## src/rtl/fetch_stage.sv

```systemverilog
// rtl/fetch_stage.sv - instruction fetch stage: PC, imem request FSM, IF/ID register
// Skid buffer absorbs a response arriving under stall; DROP waits out a response orphaned by a redirect.
module fetch_stage #(
    parameter logic [31:0] RESET_PC  = 32'h0000_0000,
    parameter logic [31:0] NOP_INSTR = 32'h0000_0013
) (
    input  logic        i_clk,
    input  logic        i_rst_n,
    input  logic        stall_i,
    input  logic        flush_i,
    input  logic        redirect_i,
    input  logic [31:0] redirect_pc_i,
    output logic        imem_req_o,
    output logic [31:0] imem_addr_o,
    input  logic [31:0] imem_rdata_i,
    input  logic        imem_vld_i,
    output logic [31:0] instr_o,
    output logic [31:0] pc_o,
    output logic [31:0] pc4_o,
    output logic        instr_vld_o
);

    typedef enum logic [1:0] {FETCH, HOLD, DROP} state_t;

    state_t      state;
    logic [31:0] pc_q;
    logic [31:0] pend_pc;
    logic [31:0] buf_instr;
    logic [31:0] ifid_instr;
    logic [31:0] ifid_pc;
    logic        ifid_vld;
    logic        run;
    logic [31:0] redir_pc;
    logic        kill;

    assign redir_pc = redirect_pc_i & ~32'h0000_0003;
    assign kill     = redirect_i | flush_i;

    // run keeps the request low for the first cycle after reset release
    assign imem_req_o  = run && (state != HOLD);
    assign imem_addr_o = pc_q;
    assign instr_o     = ifid_vld ? ifid_instr : NOP_INSTR;
    assign pc_o        = ifid_pc;
    assign pc4_o       = ifid_pc + 32'd4;
    assign instr_vld_o = ifid_vld;

    always_ff @(posedge i_clk or negedge i_rst_n) begin
        if (!i_rst_n) begin
            state      <= FETCH;
            pc_q       <= RESET_PC;
            pend_pc    <= 32'h0;
            buf_instr  <= 32'h0;
            ifid_instr <= NOP_INSTR;
            ifid_pc    <= 32'h0;
            ifid_vld   <= 1'b0;
            run        <= 1'b0;
        end else if (!run) begin
            run <= 1'b1;
        end else begin
            // decode consumes IF/ID whenever not stalled; a capture below re-validates it
            if (kill || !stall_i) begin
                ifid_vld <= 1'b0;
            end
            case (state)
                FETCH: begin
                    if (redirect_i) begin
                        if (imem_vld_i) begin
                            pc_q <= redir_pc;
                        end else begin
                            pend_pc <= redir_pc;
                            state   <= DROP;
                        end
                    end else if (imem_vld_i) begin
                        if (stall_i) begin
                            buf_instr <= imem_rdata_i;
                            state     <= HOLD;
                        end else begin
                            pc_q <= pc_q + 32'd4;
                            if (!flush_i) begin
                                ifid_instr <= imem_rdata_i;
                                ifid_pc    <= pc_q;
                                ifid_vld   <= 1'b1;
                            end
                        end
                    end
                end
                HOLD: begin
                    if (redirect_i) begin
                        pc_q  <= redir_pc;
                        state <= FETCH;
                    end else if (!stall_i) begin
                        pc_q  <= pc_q + 32'd4;
                        state <= FETCH;
                        if (!flush_i) begin
                            ifid_instr <= buf_instr;
                            ifid_pc    <= pc_q;
                            ifid_vld   <= 1'b1;
                        end
                    end
                end
                DROP: begin
                    if (imem_vld_i) begin
                        pc_q  <= redirect_i ? redir_pc : pend_pc;
                        state <= FETCH;
                    end else if (redirect_i) begin
                        pend_pc <= redir_pc;
                    end
                end
                default: state <= FETCH;
            endcase
        end
    end

endmodule

```

## config.mk

```make
export PLATFORM = ihp-sg13g2
export DESIGN_NAME = fetch_stage
export DESIGN_NICKNAME = d
export VERILOG_FILES = /design/src/rtl/fetch_stage.sv
export SDC_FILE = /design/constraint.sdc
export NUM_CORES = 1
export LEC_CHECK = 0
export BUFFER_PORTS_ARGS = -buffer_cell sg13g2_buf_2
export CAP_MARGIN = 20
export CORE_MARGIN = 24
export CORE_UTILIZATION = 40
export DETAILED_ROUTE_END_ITERATION = 8
export MAX_ROUTING_LAYER = Metal4
export PLACE_DENSITY_LB_ADDON = 0.25
export REMOVE_ABC_BUFFERS = 1
export SYNTH_ARGS = -nofsm -noshare
export SYNTH_HDL_FRONTEND = slang
export SYNTH_SLANG_ARGS = --single-unit
```

## constraint.sdc

```tcl
create_clock -name i_clk -period 1.6 [get_ports i_clk]
set_input_delay 0.32 -clock i_clk [delete_from_list [all_inputs] [get_ports i_clk]]
set_output_delay 0.32 -clock i_clk [all_outputs]
set_load 0.05 [all_outputs]
```

==> results of run 1 <==
-- registers in the layout (all words and copies together), names as in the netlist --
signal and flops:
ifid_instr 32, instr_vld_o 1, pc_o 32, buf_instr 32, state 2, pend_pc 32, imem_addr_o 32, run 1
-- cells by family (layout without fill, tap and decap cells) --
group                     count (synthesis)  in the layout  share of synthesized area
and+or+nand+nor                         319            319                      0.186
muxes                                    79             79                     0.0925
other                                     1              1                   0.000468
xor gates and xnor gates                 32             32                     0.0299
buffers and inverters                   107            449                     0.0567
AOI/OAI and AO/OA                       185            185                      0.117
DFF                                     164            164                      0.518
-- worst reg2reg max path, stage by stage, from the launching register on --
cell	delay, ns
dfrbpq_1	0.24
nand4_1	0.32
nor2_1	0.20
nand4_1	0.28
or4_1	0.22
nand4_1	0.05
-- where the power goes --
group	internal (W)	switching, W	total (W)
Sequential	0.00712	0.000510	0.00763
Combinational	0.00163	0.00284	0.00447
Clock	0.00297	0.00136	0.00433
Total	0.0117	0.00471	0.0164
-- final cells by class --
| type | instances | area, um^2 |
|---|---|---|
| fill | 2138 | 17900 |
| tie | 1 | 7.26 |
| timing repair buffer | 369 | 3690 |
| multi-input combinational | 615 | 6630 |
| clock inverter | 4 | 21.8 |
| clock buffer | 49 | 1500 |
| inverter | 27 | 149 |
| sequential | 164 | 8030 |
-- metrics by stage --
step	area, um^2	cells	setup TNS [ns]
final	20000	1229	-5.87
after global routing	20000	1229	-9.36
after CTS	19800	1226	-6.69
after detailed placement	18100	1169	-0.0548
after global placement	18100	1169	-0.0250
after floorplan	14800	807	-73.05
-- layer usage --
metal | vias up | wire (um) | track usage
Metal1 | 3889 | - | -
Metal2 | 3352 | 18100 | 0.182
Metal3 | 111 | 17700 | 0.139
Metal4 | 0 | 717 | 0.00234
Metal5 | - | 0 | -
-- worst max path at each step --
stage / from / to / slack, ns / cells after the start
after global placement: pc_o[9] / pc4_o[29] / -0.02 / 8
after CTS: pc_o[3] / pc4_o[22] / -0.40 / 9
after global routing: pc_o[3] / pc4_o[29] / -0.53 / 8
final: pc_o[3] / pc4_o[29] / -0.38 / 8
after detailed placement: pc_o[9] / pc4_o[29] / -0.03 / 8
after floorplan: redirect_i / pend_pc[15] / -0.89 / 3
-- layout by cell type, fill, tap and decap left out, drive strengths merged --
master / synthesis / routed
and3: 6 / 6
xnor2: 23 / 23
and4: 5 / 5
nand2b: 8 / 8
nor3: 24 / 24
xor2: 9 / 9
buf: 80 / 418
inv: 27 / 31
nand3: 25 / 25
nor4: 6 / 6
nand3b: 3 / 3
a221oi: 15 / 15
or2: 5 / 5
dfrbpq: 164 / 164
or3: 1 / 1
a22oi: 16 / 16
or4: 4 / 4
a21o: 7 / 7
mux2: 79 / 79
a21oi: 59 / 59
and2: 71 / 71
o21ai: 88 / 88
nor2: 24 / 24
tiehi: 1 / 1
nor2b: 20 / 20
nand2: 88 / 88
nand4: 29 / 29
-- repair_timing --
action	CTS	global route
setup buffers	4	3
gates resized for setup	25	29
hold endpoints to repair	0	0
pin swaps	5	4
setup endpoints to repair	22	26
==> qor.yml, run 1 <==
fp.dieW_um: 245
pin_count: 200
crit_path_end_kind: "output port"
max_freq_mhz: 506
synthesis.area_mm2: 0.0155
root_buffer: "buf_8"
cp_max_fo: 5
slowest_stage: "and4_2"
dieArea_mm2: 0.0600
crit_family: "simple AND/OR/NAND/NOR gates"
grtUsageTotal: 0.110
cts_buffers: 49
r2r-end: "imem_addr_o[28]"
antenna_found_initial: 0
fin_nets: 1297
nWellTaps: 0
cp.required_ns: 1.28
drv_fanout: 1
drive_gt1_frac: 0.257
ir_drop_v: 0.0161
antenna_left: 0
drc: 0
tritoncts: "built"
cp_common_cell: "buf_8"
path_class: "reg -> out"
gr-total-overflow: 0
slew_violations: 0
area_growth_pct: 29.1
clockBufferDepth: 3
yosysWarnings: 1
status: "finished with violations"
wl_mm: 36.5
num_rows: 51
synth_cell_types: 36
rsz0062_at_grt: "yes"
insertion_delay_ns: 0.37
p_leak_nw: 1260
via_per_inst: 5.98
syn_inst: 887
worst_slack_ns: -0.376
hold-worst-slack_ns: 0.121
rr_worst_depth: 5
cts.sink_count: 164
min_from: "redirect_pc_i[12]"
setup_viol: 21
failed_checks: "max-fanout violations, negative setup slack"
ys.flop_type: "dfrbpq_1"
hold_violations: 0
synth_commonest_cells: "dfrbpq_1, nand2_1, o21ai_1, mux2_1, and2_1"
regToRegSetupSlack_ns: 0.17
n_antenna_cell: 0
first_pass_iters: 4
yosysMostFrequentCell: "dfrbpq_1"
dr.first_iter.drc_count: 317
hpwl_mm: 28.9
r2r-start: "imem_addr_o[21]"
grt_pass1_wl_mm: 55.7
yosysSeqAreaShare: 0.518
fin_worst_skew_ns: 0.00506
start_util: 0.409
yosysTopAreaCell: "dfrbpq_1"
p_total_w: 0.0164
fin_crit_ns: 1.98
min_to: "pend_pc[12]"
grt_pass1_vias: 7861
fin_crit_sh: 1.24
post-route-util: 0.528
core_mm2: 0.0379
slew_headroom: 0.832
io_buffers: 197
synth_seq_cells: 164
synth_area_leaders: "dfrbpq_1, mux2_1, o21ai_1, and2_1, nand2_1"
num_vias: 7352
path_cells: "nand4_1 -> buf_4 -> nor4_2 -> buf_8 -> and4_2 -> nand3_1 -> xnor2_1 -> buf_8"
grt_max_degree: 17
hold-path-cell-count: 3
start_kind: "flip-flop"
pre_cts_slack_ns: -0.0275
wl_per_cell_um: 29.7
die_y_um: 245
postCtsHoldBufs: 0
tightest_slew_ns: 0.420
syn-mean-instance-area_um2: 17.5
place_congestion: 0.711
cellPowerDensity_mw_per_mm2: 820
crit_buf_inv: 3
synth_top_cell_area_share: 0.518
clkTransAtPathRegs_ns: 0.03
hp-class: "in -> reg"
cap_viol_max_count: 0
crit_arrival_ns: 1.66
ctsHtreeMaxLevel: 5
crit_path_max_incr_delay_ns: 0.19
(Power assumes the default switching activity.)
==> run 2, diff against run 1 <==
- BUFFER_PORTS_ARGS: -buffer_cell sg13g2_buf_2 -> -buffer_cell sg13g2_buf_1
==> qor.yml, run 2 (synthesized netlist as in run 1, its figures left out) <==
cts_buffers: 49  # unchanged
rr_worst_depth: 6  # +1
fin_crit_sh: 1.25  # +0.0106
fin_nets: 1313  # +1.2%
grt_pass1_vias: 7546  # -4.0%
combPwrFrac: 0.268  # -0.004
rsz0062_at_grt: "yes"
fp.dieW_um: 245  # unchanged
regToRegSetupSlack_ns: 0.20  # +0.03 ns
mostFrequentLayoutCell: "buf_1"
die_y_um: 245  # unchanged
internal_power_w: 0.0117  # -0.65%
clockBufferDepth: 3  # unchanged
nWellTaps: 0  # unchanged
worst_slack_ns: -0.393  # -0.0169 ns
slowest_stage: "dfrbpq_1"
num_rows: 51  # unchanged
hold_violations: 0  # unchanged
max_freq_mhz: 502  # -0.85%
tritoncts: "built"
r2r-end: "imem_addr_o[28]"
pin_count: 200  # unchanged
dr.first_iter.drc_count: 268  # -15%
cellPowerDensity_mw_per_mm2: 825  # +0.55%
root_buffer: "buf_8"
dieArea_mm2: 0.0600  # unchanged
insertion_delay_ns: 0.38  # about the same
crit_path_max_incr_delay_ns: 0.18  # about the same
crit_arrival_ns: 1.67  # about the same
p_seq_frac: 0.467  # +0.003
tightest_slew_ns: 0.369  # -0.0510 ns
grt_max_degree: 17  # unchanged
place_congestion: 0.701  # -1.4%
hp-class: "in -> reg"
grt_pass1_wl_mm: 54.8  # -1.7%
crit_path_end_kind: "output port"
status: "finished with violations"
clkTransAtPathRegs_ns: 0.02  # about the same
grtUsageTotal: 0.109  # -0.00156
cap_viol_max_count: 0  # unchanged
ctsHtreeMaxLevel: 5  # unchanged
switching_power_w: 0.00474  # +0.60%
area_growth_pct: 28.0
clkPwrFrac: 0.265  # about the same
slew_violations: 0  # unchanged
slew_headroom: 0.853  # +0.0204
num_vias: 7325  # -0.37%
ir_drop_v: 0.00742  # -54%
failed_checks: "max-fanout violations, negative setup slack"
cts.sink_count: 164  # unchanged
p_total_w: 0.0164  # -0.29%
cp_max_fo: 4  # -1
n_antenna_cell: 0  # unchanged
gr-total-overflow: 0  # unchanged
crit_buf_inv: 5  # +2
postCtsHoldBufs: 0  # unchanged
via_per_inst: 5.88  # -1.6%
setup_viol: 20  # -4.8%
hold-worst-slack_ns: 0.116  # -0.00490 ns
antenna_left: 0  # unchanged
r2r-start: "imem_addr_o[13]"
min_from: "redirect_pc_i[10]"
path_class: "reg -> out"
drv_fanout: 1  # unchanged
wl_mm: 36.3  # -0.48%
hold-path-cell-count: 3  # unchanged
min_to: "pend_pc[10]"
nFillCells: 2126  # -0.56%
path_cells: "nand4_1 -> buf_4 -> nor4_2 -> buf_8 -> and4_1 -> buf_1 -> buf_1 -> xor2_1 -> buf_8"
io_buffers: 197  # unchanged
cp.required_ns: 1.28  # about the same
core_mm2: 0.0379  # unchanged
first_pass_iters: 4  # unchanged
start_util: 0.409  # unchanged
antenna_found_initial: 0  # unchanged
fin_crit_ns: 1.99  # +0.0169 ns
fin_worst_skew_ns: 0.0145  # +0.00947 ns
tns_ns: -5.65  # +0.217 ns
drive_gt1_frac: 0.122  # -0.135
start_kind: "flip-flop"
crit_family: "buffers and inverters"
wl_per_cell_um: 29.2  # -1.8%
drc: 0  # unchanged
swShare: 0.289  # +0.00256
p_leak_nw: 1270  # +0.14%
critPathLaunch: "pc_o[3]"
hpwl_mm: 28.9  # about the same
mostFrequentLayoutCells: "buf_1, dfrbpq_1, o21ai_1, nand2_1, mux2_1"
## run 2: changes by cell type in the layout (fill, tap and decap cells not counted), moves of 2 or more
cell / previous run / this run
buf_4: 16 / 12
buf_1: 118 / 302
nor2_2: 0 / 2
buf_8: 65 / 67
buf_2: 203 / 37
nor2_1: 24 / 22
## run 2: worst reg2reg max path, stage delays in order (launching register included)
cell and delay [ns]:
dfrbpq_1 0.23, nand4_1 0.25, nor4_2 0.14, buf_2 0.15, nand4_1 0.22, or4_1 0.22, nand4_1 0.07
## run 2: metrics by stage
step | setup slack (ns) | utilization | cells | area (um^2)
floorplan | -0.888 | - | 807 | 14800
global placement | -0.0178 | 0.477 | 1178 | 18100
detailed placement | -0.0539 | 0.477 | 1178 | 18100
CTS | -0.401 | 0.520 | 1236 | 19700
global route | -0.561 | 0.524 | 1245 | 19900
finish | -0.393 | 0.524 | 1245 | 19900
## run 2: cell type report
| type | instances | area (um^2) | area share |
|---|---|---|---|
| inverters | 27 | 149 | 0.00749 |
| clock inverters | 4 | 21.8 | 0.00110 |
| repair buffers | 385 | 3500 | 0.176 |
| tie cells | 1 | 7.26 | 0.000365 |
| multi-input cells | 615 | 6640 | 0.334 |
| flip-flops and latches | 164 | 8040 | 0.405 |
| clock buffers | 49 | 1500 | 0.0757 |
## run 2: power by group through the flow
| stage | Sequential, W | Clock [W] | Combinational (W) |
|---|---|---|---|
| floorplan | 0.00858 | 0 | 0.00174 |
| global placement | 0.00767 | 0 | 0.00433 |
| detailed placement | 0.00770 | 0 | 0.00436 |
| CTS | 0.00766 | 0.00437 | 0.00441 |
| global route | 0.00777 | 0.00456 | 0.00471 |
| finish | 0.00766 | 0.00434 | 0.00439 |
## run 2: what timing repair did
item | CTS | global route
gates resized for setup | 24 | 17
setup endpoints to repair | 33 | 55
setup buffers | 5 | 10
pin swaps | 7 | 14
## run 2: worst max-delay path by stage
stage	to	slack (ns)	cells after the start
6_report	pc4_o[27]	-0.39	9
5_1_grt	pc4_o[27]	-0.56	9
4_1_cts	pc4_o[29]	-0.40	8
3_5_place_dp	pc4_o[29]	-0.05	7
3_3_place_gp	pc4_o[29]	-0.02	8
2_1_floorplan	pend_pc[15]	-0.89	3
## run 2: per-layer routing
metal,global-route usage,wire (um),up-vias
Metal5,-,0,-
Metal4,0,899,0
Metal3,0.135,17000,91
Metal2,0.184,18400,3304
Metal1,-,-,3930
==> run 3, diff against run 2 <==
==> constraint.sdc (replaced) <==
create_clock -name i_clk -period 1.6 [get_ports i_clk]
set_input_delay 0.16 -clock i_clk [delete_from_list [all_inputs] [get_ports i_clk]]
set_output_delay 0.16 -clock i_clk [all_outputs]
set_load 0.05 [all_outputs]
==> qor.yml, run 3 (synthesized netlist as in run 1, its figures left out) <==
status: "finished with violations"
failed_checks: "max-fanout violations, negative setup slack"
insertion_delay_ns: 0.37  # about the same
grt_pass1_wl_mm: 56.0  # +2.1%
die_y_um: 245  # unchanged
place_congestion: 0.706  # +0.68%
crit_path_end_kind: "output port"
drive_gt1_frac: 0.0954  # -0.0267
tightest_slew_ns: 0.372  # +0.00250 ns
path_class: "reg -> out"
core_mm2: 0.0379  # unchanged
cp.required_ns: 1.44  # +0.16 ns
slowest_stage: "nor4_2"
hold_violations: 0  # unchanged
fin_nets: 1357  # +3.4%
drv_fanout: 1  # unchanged
cp_common_cell: "buf_8"
fin_worst_skew_ns: 0.00586  # -0.00867 ns
multi_input_area_mm2: 0.00663  # -0.25%
mostFrequentLayoutCell: "buf_1"
dpl.cell_count: 1156  # -1.9%
slew_violations: 0  # unchanged
grt_max_degree: 17  # unchanged
hold-worst-slack_ns: 0.0232  # -0.0926 ns
wl_per_cell_um: 28.7  # -1.7%
wl_mm: 36.9  # +1.7%
fin_crit_ns: 1.86  # -0.130 ns
nWellTaps: 0  # unchanged
hp-class: "in -> reg"
n_antenna_cell: 0  # unchanged
crit_arrival_ns: 1.70  # +0.03 ns
cellPowerDensity_mw_per_mm2: 799  # -3.1%
p_leak_nw: 1240  # -2.1%
metal4_length_mm: 1.01  # +12%
via_per_inst: 5.88  # -0.12%
drc: 0  # unchanged
post-route-util: 0.541  # +0.0175
setup_viol: 19  # -5.0%
hpwl_mm: 28.8  # -0.31%
regArea_mm2: 0.00804  # about the same
max_freq_mhz: 537  # +7.0%
pin_count: 200  # unchanged
clkTransAtPathRegs_ns: 0.03  # about the same
cp_max_fo: 5  # +1
start_kind: "flip-flop"
ir_drop_v: 0.0114  # +54%
cts_buffers: 49  # unchanged
area_growth_pct: 32.3
crit_path_max_incr_delay_ns: 0.20  # +0.02 ns
layoutNonFillerInstCount: 1289  # +3.5%
metal3_length_mm: 17.5  # +3.0%
gr-total-overflow: 0  # unchanged
fp.dieW_um: 245  # unchanged
num_rows: 51  # unchanged
tritoncts: "built"
rsz0062_at_grt: "yes"
mostFrequentLayoutCells: "buf_1, dfrbpq_1, o21ai_1, nand2_1, mux2_1"
fin_crit_sh: 1.16  # -0.0810
root_buffer: "buf_8"
start_util: 0.409  # unchanged
nFillCells: 2092  # -1.6%
cap_viol_max_count: 0  # unchanged
antenna_left: 0  # unchanged
dr.first_iter.drc_count: 375  # +40%
worst_slack_ns: -0.264  # +0.130 ns
antenna_found_initial: 0  # unchanged
slew_headroom: 0.852  # -0.000995
grt_pass1_vias: 7962  # +5.5%
ctsHtreeMaxLevel: 5  # unchanged
first_pass_iters: 5  # +1
clockBufferDepth: 3  # unchanged
grtUsageTotal: 0.110  # +0.00158
metal2Wirelength_mm: 18.4  # +0.13%
cts.sink_count: 164  # unchanged
dieArea_mm2: 0.0600  # unchanged
io_buffers: 197  # unchanged
num_vias: 7575  # +3.4%
path_cells: "nand4_1 -> buf_2 -> nor4_2 -> buf_8 -> and4_1 -> buf_1 -> nand2_2 -> xnor2_1 -> buf_8"
[run 3: cell types whose count changed in the layout (fill, tap and decap cells not counted), sizes merged]
cell / before / now
buf: 434 / 419
dlygate4sd3: 0 / 59
[run 3: metrics by stage]
step | instance area, um^2 | setup TNS (ns) | total power [W] | setup WS, ns
2_1_floorplan | 14800 | -59.95 | 0.0103 | -0.800
5_1_grt | 20500 | -5.55 | 0.0171 | -0.409
3_3_place_gp | 17800 | 0 | 0.0119 | 0.0651
6_report | 20500 | -3.21 | 0.0164 | -0.264
4_1_cts | 20400 | -3.44 | 0.0165 | -0.268
3_5_place_dp | 17800 | -0.507 | 0.0120 | -0.0666
[run 3: power by group]
| group | switching (W) | internal (W) |
|---|---|---|
| Clock | 0.00137 | 0.00297 |
| Combinational | 0.00285 | 0.00155 |
| Sequential | 0.000535 | 0.00713 |
| Total | 0.00476 | 0.0117 |
[run 3: path summary, 6_finish.rpt]
kind	startpoint	endpoint	slack, ns	cells after the start
setup reg to reg	imem_addr_o[13]	imem_addr_o[28]	0.13	5
setup / recovery	pc_o[3]	pc4_o[28]	-0.26	9
hold reg to reg	pend_pc[1]	pend_pc[1]	0.27	1
max in group asynchronous	i_rst_n	ifid_instr[31]	0.93	3
hold / removal	redirect_pc_i[8]	pend_pc[8]	0.02	2
min in group asynchronous	i_rst_n	pend_pc[26]	0.27	2
[run 3: critical path, delay by kind of cell (launching register included)]
kind	cells	cell delay (ns)
buf+inv	4	0.47
simple gates	4	0.57
xor+xnor	1	0.11
flops	1	0.18
[run 3: what timing repair did]
| item | CTS | global route |
|---|---|---|
| pin swaps | 7 | 11 |
| gates resized for setup | 12 | 15 |
| endpoints found under the hold margin | 84 | 1 |
| setup buffers | 11 | 13 |
| endpoints found under the setup margin | 20 | 32 |
| hold buffers | 58 | 1 |
[run 3: area by class of cell]
cell class / count / area share
Sequential cell: 164 / 0.392
Multi-Input combinational cell: 615 / 0.323
Timing Repair Buffer: 429 / 0.203
Clock buffer: 49 / 0.0733
Inverter: 27 / 0.00725
Clock inverter: 4 / 0.00106
Tie cell: 1 / 0.000354
[run 3: routing by layer]
layer	part of all wire	global-route usage	vias up
Metal5	0	-	-
Metal4	0.027	0.00220	0
Metal3	0.48	0.137	146
Metal2	0.50	0.184	3417
Metal1	-	-	4012
